## src/rtl/mac_link_pkg.sv

```systemverilog
// mac_link_pkg: shared states, beat ordering and config byte layout for the MAC link driver.
package mac_link_pkg;

  typedef enum logic [2:0] {
    UNCFG  = 3'd0,
    CFG    = 3'd1,
    IDLE   = 3'd2,
    STREAM = 3'd3,
    WAIT   = 3'd4,
    CAP_HI = 3'd5,
    CAP_LO = 3'd6,
    HOLD   = 3'd7
  } state_e;

  localparam int NUM_BEATS    = 4;
  localparam int CFG_MODE_BIT = 7;
  localparam int CFG_ACT_W    = 7;

  // Bias byte index sent on each beat: beat0=byte1, beat1=byte0, beat2=byte3, beat3=byte2.
  localparam logic [NUM_BEATS-1:0][1:0] BEAT_BYTE = {2'd2, 2'd3, 2'd0, 2'd1};

  function automatic logic [7:0] bias_byte(input logic [31:0] bias, input logic [1:0] beat);
    return bias[{BEAT_BYTE[beat], 3'b000} +: 8];
  endfunction

  function automatic logic [7:0] cfg_byte(input logic mode, input logic [CFG_ACT_W-1:0] act);
    logic [7:0] b;
    b = '0;
    b[CFG_MODE_BIT] = mode;
    b[CFG_ACT_W-1:0] = act;
    return b;
  endfunction

endpackage

```

## src/rtl/mac_result_asm.sv

```systemverilog
// mac_result_asm: captures the two returned result halves and holds the word until the host takes it.
module mac_result_asm (
  input  logic        clk,
  input  logic        rst_n,
  input  logic        cap_hi,
  input  logic        cap_lo,
  input  logic [7:0]  mac_uo_i,
  input  logic [7:0]  mac_uio_i,
  input  logic        res_ready,
  output logic        res_valid,
  output logic [31:0] res_data,
  output logic        res_fire
);

  logic        res_valid_q, res_valid_d;
  logic [31:0] res_data_q, res_data_d;
  logic [15:0] sample;

  assign sample = {mac_uo_i, mac_uio_i};
  assign res_fire = res_valid_q & res_ready;

  always_comb begin
    res_data_d  = cap_hi ? {sample, res_data_q[15:0]} : cap_lo ? {res_data_q[31:16], sample} : res_data_q;
    res_valid_d = cap_lo | (res_valid_q & ~res_ready);
  end

  always_ff @(posedge clk) begin
    if (!rst_n) begin
      res_valid_q <= 1'b0;
      res_data_q  <= '0;
    end else begin
      res_valid_q <= res_valid_d;
      res_data_q  <= res_data_d;
    end
  end

  assign res_valid = res_valid_q;
  assign res_data  = res_data_q;

endmodule

```

## src/rtl/mac_link_driver.sv

```systemverilog
// mac_link_driver: configures the MAC, serializes weight/bias jobs into link beats, reassembles results.
// Define MAC_DRV_PERF_CNT_EN to add the saturating perf_jobs completed-result counter.
module mac_link_driver
  import mac_link_pkg::*;
#(
  parameter int CFG_CYCLES = 2,
  parameter int RES_LAT    = 1
) (
  input  logic        clk,
  input  logic        rst_n,
  input  logic        cfg_valid,
  output logic        cfg_ready,
  input  logic        cfg_mode,
  input  logic [6:0]  cfg_act,
  input  logic        job_valid,
  output logic        job_ready,
  input  logic [7:0]  job_weight,
  input  logic [31:0] job_bias,
  output logic        res_valid,
  input  logic        res_ready,
  output logic [31:0] res_data,
  output logic        mac_rst_n,
  output logic [7:0]  mac_ui,
  output logic [7:0]  mac_uio_o,
  input  logic [7:0]  mac_uo_i,
  input  logic [7:0]  mac_uio_i
`ifdef MAC_DRV_PERF_CNT_EN
  ,
  output logic [15:0] perf_jobs
`endif
);

  localparam int CW = $clog2(CFG_CYCLES > NUM_BEATS + 8 ? CFG_CYCLES : NUM_BEATS + 8);

  state_e        state_q, state_d;
  logic [CW-1:0] cnt_q, cnt_d;
  logic [7:0]    cfg_q, cfg_d;
  logic [7:0]    weight_q, weight_d;
  logic [31:0]   bias_q, bias_d;
  logic          cfg_fire, job_fire, res_fire;

  assign cfg_ready = state_q == UNCFG || state_q == IDLE;
  // Config has priority over a job offered in the same IDLE cycle.
  assign job_ready = state_q == IDLE && !cfg_valid;
  assign cfg_fire  = cfg_valid & cfg_ready;
  assign job_fire  = job_valid & job_ready;

  always_comb begin
    state_d  = state_q;
    cnt_d    = cnt_q + CW'(1);
    cfg_d    = cfg_q;
    weight_d = weight_q;
    bias_d   = bias_q;
    case (state_q)
      CFG:     if (cnt_q == CW'(CFG_CYCLES - 1)) state_d = IDLE;
      STREAM:  if (cnt_q == CW'(NUM_BEATS - 1)) begin
        state_d = RES_LAT == 0 ? CAP_HI : WAIT;
        cnt_d   = '0;
      end
      WAIT:    if (cnt_q == CW'(RES_LAT - 1)) state_d = CAP_HI;
      CAP_HI:  state_d = CAP_LO;
      CAP_LO:  state_d = HOLD;
      HOLD:    if (res_fire) state_d = IDLE;
      default: ;
    endcase
    if (cfg_fire) begin
      state_d = CFG;
      cnt_d   = '0;
      cfg_d   = cfg_byte(cfg_mode, cfg_act);
    end else if (job_fire) begin
      state_d  = STREAM;
      cnt_d    = '0;
      weight_d = job_weight;
      bias_d   = job_bias;
    end
  end

  always_ff @(posedge clk) begin
    if (!rst_n) begin
      state_q  <= UNCFG;
      cnt_q    <= '0;
      cfg_q    <= '0;
      weight_q <= '0;
      bias_q   <= '0;
    end else begin
      state_q  <= state_d;
      cnt_q    <= cnt_d;
      cfg_q    <= cfg_d;
      weight_q <= weight_d;
      bias_q   <= bias_d;
    end
  end

  assign mac_rst_n = !(state_q == UNCFG || state_q == CFG);
  assign mac_ui    = state_q == CFG ? cfg_q : state_q == STREAM ? weight_q : '0;
  assign mac_uio_o = state_q == STREAM ? bias_byte(bias_q, cnt_q[1:0]) : '0;

  mac_result_asm u_asm (
    .clk       (clk),
    .rst_n     (rst_n),
    .cap_hi    (state_q == CAP_HI),
    .cap_lo    (state_q == CAP_LO),
    .mac_uo_i  (mac_uo_i),
    .mac_uio_i (mac_uio_i),
    .res_ready (res_ready),
    .res_valid (res_valid),
    .res_data  (res_data),
    .res_fire  (res_fire)
  );

`ifdef MAC_DRV_PERF_CNT_EN
  logic [15:0] perf_q, perf_d;
  always_comb perf_d = cfg_fire ? '0 : (res_fire && perf_q != 16'hFFFF) ? perf_q + 16'd1 : perf_q;
  always_ff @(posedge clk) begin
    if (!rst_n) perf_q <= '0;
    else perf_q <= perf_d;
  end
  assign perf_jobs = perf_q;
`endif

endmodule
```

## config.mk

```make
export PLATFORM = ihp-sg13g2
export DESIGN_NAME = mac_link_driver
export DESIGN_NICKNAME = d
export VERILOG_FILES = /design/src/rtl/mac_link_pkg.sv /design/src/rtl/mac_result_asm.sv /design/src/rtl/mac_link_driver.sv
export SDC_FILE = /design/constraint.sdc
export NUM_CORES = 1
export LEC_CHECK = 0
export ABC_AREA = 1
export BUFFER_PORTS_ARGS = -buffer_cell sg13g2_buf_1
export CAP_MARGIN = 30
export CORE_MARGIN = 25
export CORE_UTILIZATION = 40
export DETAILED_ROUTE_END_ITERATION = 10
export SYNTH_ARGS = -nofsm -noshare
export SYNTH_HDL_FRONTEND = slang
export SYNTH_SLANG_ARGS = --single-unit
```

## constraint.sdc

```tcl
create_clock -name clk -period 1.1 [get_ports clk]
set_input_delay 0.165 -clock clk [delete_from_list [all_inputs] [get_ports clk]]
set_output_delay 0.165 -clock clk [all_outputs]
set_load 0.02 [all_outputs]
```

Word-level counts from Yosys, hierarchy flattened

Index checks and enable logic that the tools add are counted.

Output and inout bits: 52
Bits in registers: 88
Word-level logic and storage cells: 76
Bits of input ports: 69

Bitwise operators: 9
Reductions and logical operators: 17
Equal/unequal tests: 21
Magnitude comparators: 1
Multiplexer cells: 16
Add/subtract/negate cells: 1
Shift-type cells: 1

Operators by type and width:

| operator                                            | count |
|---|---|
| two-way mux 32 bit                                  | 1 |
| indexed part select 32 x 6 -> 8 bit                 | 1 |
| two-way mux 8 bit                                   | 3 |
| one-hot mux 3 bit (6 select lines)                  | 1 |
| two-way mux 16 bit                                  | 1 |
| inequality test 4 bit, second input constant        | 4 |
| AND reduction 5 bit                                 | 3 |
| equality test 3 bit, second input constant          | 4 |
| two-way mux 3 bit                                   | 4 |
| inequality test 3 bit, second input constant        | 4 |
| two-way mux 4 bit                                   | 2 |
| inequality test 2 bit, second input constant        | 4 |
| nonzero test 8 bit                                  | 1 |
| nonzero test 7 bit                                  | 1 |
| equality test 3 x 2 -> 1 bit, second input constant | 2 |
| nonzero test 6 bit                                  | 1 |
| adder 4 x 1 -> 4 bit, second input constant         | 1 |
| bitwise AND 1 bit                                   | 4 |
| binary-select mux 2 bit (select 2 bit)              | 1 |
| equality test 4 x 1 -> 1 bit, second input constant | 1 |
| equality test 4 x 2 -> 1 bit, second input constant | 1 |
| logical NOT 4 bit                                   | 1 |
| two-way mux 2 bit                                   | 2 |
| inverter 1 bit                                      | 4 |
| other kinds (11)                                    | 14 |

Longest topological paths before layout

Depth in word-level cells: 5
Mapped depth: 9
Gate-level depth less buffers: 9

Hierarchy

A second synthesis with hierarchy kept.

Cells, all modules: 512
Area, all modules: 7,852.7 sq um

By module, submodules not included:

| module          | seq. area each (sq um) | cells each | area each (sq um) | instances |
|---|---|---|---|---|
| mac_link_driver | 2,694.4                | 331        | 5,047.7           | 1 |
| mac_result_asm  | 1,616.6                | 181        | 2,805.1           | 1 |

Least setup slack after synthesis

OpenSTA, ideal clock, no wires.

Path kind: reg2out
Start: register state_q[0]
End: output mac_ui[0]
Data arrival time: 860 ps
Path buffers: 1
Stages on the path, launching flop included: 6
Data required time: 935 ps
Setup slack: 75 ps
Cell sequence: dfrbpq_1 -> nand2_1 -> nor2_1 -> inv_1 -> buf_1 -> o21ai_1

Word-level cells in the longest chain between the ends: 3
Elaborated cells between the ends (all ways): 4
Classes of those cells: eq/ne (2); mux (2)

Ends and longest elaborated chain:

| item                         | RTL line              | RTL |
|---|---|---|
| start: declaration           | mac_link_driver.sv:35 | `state_e state_q, state_d;` |
| start signal: assignment     | mac_link_driver.sv:86 | `state_q <= state_d;` |
| equality test 3 x 2 -> 1 bit | mac_link_driver.sv:95 | `assign mac_ui = state_q == CFG ? cfg_q : state_q == STREAM ? weight_q : '0;` |
| two-way mux 8 bit            | mac_link_driver.sv:95 |  |
| two-way mux 8 bit *          | mac_link_driver.sv:95 |  |
| end: declaration             | mac_link_driver.sv:23 | `output logic [7:0] mac_ui,` |

Every way passes the cells marked *; elsewhere a longest branch is shown, timed or not.

Worst setup path after layout

Start: register state_q[1]
End: register cnt_q[2]

Word-level cells in the longest chain between the ends: 4
Elaborated cells between the ends (all ways): 9
Classes of those cells: eq/ne (2); mux (1); bitwise (2); reduce/logical (4)

Ends and longest elaborated chain:

| item                                                                     | RTL line                                     | RTL |
|---|---|---|
| equality test 3 x 2 -> 1 bit / logical NOT 3 bit (equally long branches) | mac_link_driver.sv:42, mac_link_driver.sv:44 |  |
| logical OR 1 bit / logical AND 1 bit (equally long branches)             | mac_link_driver.sv:42, mac_link_driver.sv:44 |  |
| bitwise AND 1 bit, on equally long branches                              | mac_link_driver.sv:45, mac_link_driver.sv:46 |  |
| OR reduction 3 bit (no source line)                                      | -                                            |  |
| end signal: assignment                                                   | mac_link_driver.sv:87                        | `cnt_q <= cnt_d;` |
| end: declaration                                                         | mac_link_driver.sv:36                        | `logic [CW-1:0] cnt_q, cnt_d;` |

Parallel ways exist; a longest one is shown, timed or not.
A chain may end at the register's enable or synchronous reset.

==> impl_results.md <==
* Row Count at 35
* Max-fanout violation count at 1
* Mux share of post-synthesis cell area at 0%
* Hold Worst Slack at 0.0154 ns
* First-pass GRT wire length at 26.6 mm
* Synth top cells by count: 96 x o21ai_1, 88 x dfrbpq_1, 82 x a21oi_1, 75 x inv_1, 38 x nand2_1
* Hold worst-path end: u_asm.res_data[11]
* Avg WL per Cell at 23.4 µm
* Tot Pwr at 7.21 mW
* Syn avg cell area at 16.1 µm²
* Fin crit period at 1.27 ns
* Xor-xnor portion of the synthesized cell area at 0.196%
* Cell taking the most area after synthesis: dfrbpq_1
* CP Max Fanout at 3
* Clk Latency, worst-skew pair at 0.33 ns
* PwrDens at 699 nW/µm²
* Main flop type after synthesis: dfrbpq_1
* Crit share post-route at 116%
* Clk pin slew, worst setup/hold paths at 0.04 ns
* Complex-gate fraction of the synthesized area at 23.3%
* Final Worst Setup Slack at -0.174 ns
* Post-synthesis sequential area ratio at 58.1%
* DR vias at 3,778
* Beginning of the worst hold path: mac_uo_i[3]
* TritonCTS clock tree: done
* CTS Buf Count at 17
* Die Ht at 186 µm
* Overflow after GRT at 0
* Status: complete, but fails checks
* Worst-case reg-to-reg path depth at 14
* Largest family of logic cells by synthesized area: compound AO/OA/AOI/OAI gates
* Fillers at 1,045
* Vias per inst at 5.05
* Global-route usage over all layers at 6.90%
* Syn Inst Count at 461
* Core Area at 17,900 µm²
* Top-area cell type share of the netlist area at 58.1%
* Leak Pwr at 523 nW
* Final wirelength at 17.5 mm
* Critical path type: register to register
* Synthesis-stage register bit count at 88
* Max Slew Vio Count at 0
* Clock Skew at 0.00407 ns
* Mapped cell area at 7420 µm²
* Simple-gate area share of the yosys netlist at 9.13%
* Maxcap violations at 0
* Clk buf depth at 2
* CP Capture Type: register
* Hold crit path type: input port to register
* Final ANT Viol Nets at 0
* R2r setup slk at -0.17 ns
* Vias in the first global route at 4,061
* Area delta synth->final at 39.0%
* Worst EP arrival at 1.49 ns
* Number of remaining DRC errors at 0
* Yosys warnings at 1
* Area of the multi-input gates at 2500 µm²
* Placer Congestion at 0.558
* RR Endpoint: cnt_q[2]
* Initial Utilization at 41.4%
* Net count, final at 811
* Post-synthesis cell type count at 23
* Num Clock Sinks at 88
* Area contributors post-synth: dfrbpq_1 58%, o21ai_1 12%, a21oi_1 10%
* Largest net degree at the start of global routing at 17
* Pre-antenna DRT Iters at 4
* Worst vdd ir at 0.0122 V
* Worst slew pin tran at 0.185 ns
* N_diodes at 0
* Post-DP HPWL at 14.0 mm
* RSZ-0062 raised after global routing: yes
* Most frequent cell after synthesis: o21ai_1
* Layout cell share with drive strength beyond 1 at 16.2%
* CP Launch Type: register
* I/O pins at 121
* Cell Area, Placed at 9300 µm²
* Chip Width at 186 µm
* N_taps at 0
* Sequential Area at 4320 µm²
* Violated checks: fanout limit, setup timing
* PortBufs at 120
* Final Hold Vio Count at 0
* Hold Path Stages at 3
* First DRT Iteration DRCs at 184
* H-tree depth at 4
* Post-route cell area at 10,300 µm²
* Fmax at 0.785 GHz
* Dpl ws at -0.0101 ns
* Final setup viols at 29
* R2R Path Start: state_q[1]
* WP data required at 1.31 ns
* Initial antenna violation count at 0
* Clk root buf: buf_4
* Worst relative slew slack at 92.6%
* Die area at 34,700 µm²
placed cells by master (no fill, tap or decap):
master / netlist / layout
o21ai_1: 96 / 96
inv_1: 75 / 75
nor2b_1: 4 / 4
nor3_1: 3 / 2
a21oi_1: 82 / 81
nand3_1: 5 / 5
inv_2: 1 / 7
nand2_1: 38 / 22
dfrbpq_1: 88 / 83
buf_4: 4 / 6
a21oi_2: 0 / 1
buf_1: 12 / 139
xnor2_1: 1 / 1
nand2_2: 2 / 18
buf_8: 1 / 40
tiehi: 1 / 88
nor3_2: 2 / 3
nand3b_1: 1 / 1
dlygate4sd3_1: 0 / 3
nor2_1: 17 / 15
inv_4: 0 / 2
nand2b_1: 3 / 3
dfrbpq_2: 0 / 5
buf_2: 10 / 31
nor2_2: 6 / 8
and2_1: 1 / 1
a221oi_1: 8 / 8
logic make-up after synthesis:
logic type,count (synthesis)
other,1
flip-flops,88
AND/OR/NAND/NOR,82
AO/OA/AOI/OAI,186
XOR/XNOR,1
buffers and inverters,103
layout make-up:
class	count	share of cell area (%)
clock buffer	17	3.80
clock inverter	8	0.422
inverter	76	4.24
multi-input combinational	269	24.3
sequential	88	41.9
tie	88	6.20
timing repair buffer	202	19.2
worst max-delay path: stages, from the launching register on:
cell and delay, ns:
dfrbpq_2 0.21, nand2_2 0.07, nor2_2 0.08, buf_1 0.09
buf_1 0.07, buf_1 0.07, buf_1 0.06, buf_1 0.07
buf_1 0.06, buf_1 0.07, buf_1 0.07, buf_2 0.07
nand2b_1 0.06, a21oi_1 0.07, nor3_1 0.04
power by group:
group          total, mW  switching (mW)  internal [mW]
Clock               1.94           0.826           1.12
Combinational      0.726           0.410          0.316
Sequential          4.54          0.0469           4.49
Total               7.21            1.28           5.92
metal layers:
metal / track usage [%] / routed length (µm) / vias up
Metal2: 15.9 / 8970 / 1650
Metal5: 0 / 0 / -
Metal3: 12.1 / 8390 / 56
Metal4: 0 / 178 / 0
Metal1: - / - / 2072
registers in the layout, indices dropped and copies added, names as in the netlist:
name             flops
bias_q              32
weight_q             8
cnt_q                4
u_asm.res_data      32
u_asm.res_valid      1
cfg_q                8
state_q              3
what timing repair did:
action                     CTS  global route
setup endpoints to repair   35            95
hold buffers                 0             3
setup buffers               22             4
gates cloned                 0             0
hold endpoints to repair     0             4
pin swaps                    9            19
resized for setup           49            43
stage by stage:
stage	setup TNS, ns	util (%)	cells
after floorplan	0	-	548
after global placement	0	51.9	701
after detailed placement	-0.0235	51.9	701
after CTS	-3.96	56.1	747
after global routing	-6.66	57.6	748
final	-2.38	57.6	748
how the worst max path moves through the flow:
stage / from / to / slack [ns] / cells past startpoint
after floorplan: state_q[0] / mac_ui[0] / 0.08 / 5
after global placement: state_q[1] / u_asm.res_data[3] / 0.04 / 7
after detailed placement: state_q[2] / u_asm.res_data[21] / -0.01 / 6
after CTS: state_q[0] / mac_ui[3] / -0.15 / 6
after global routing: state_q[1] / cnt_q[2] / -0.25 / 14
final: state_q[1] / cnt_q[2] / -0.17 / 14
Note: power is estimated with default switching activity, not from simulation.
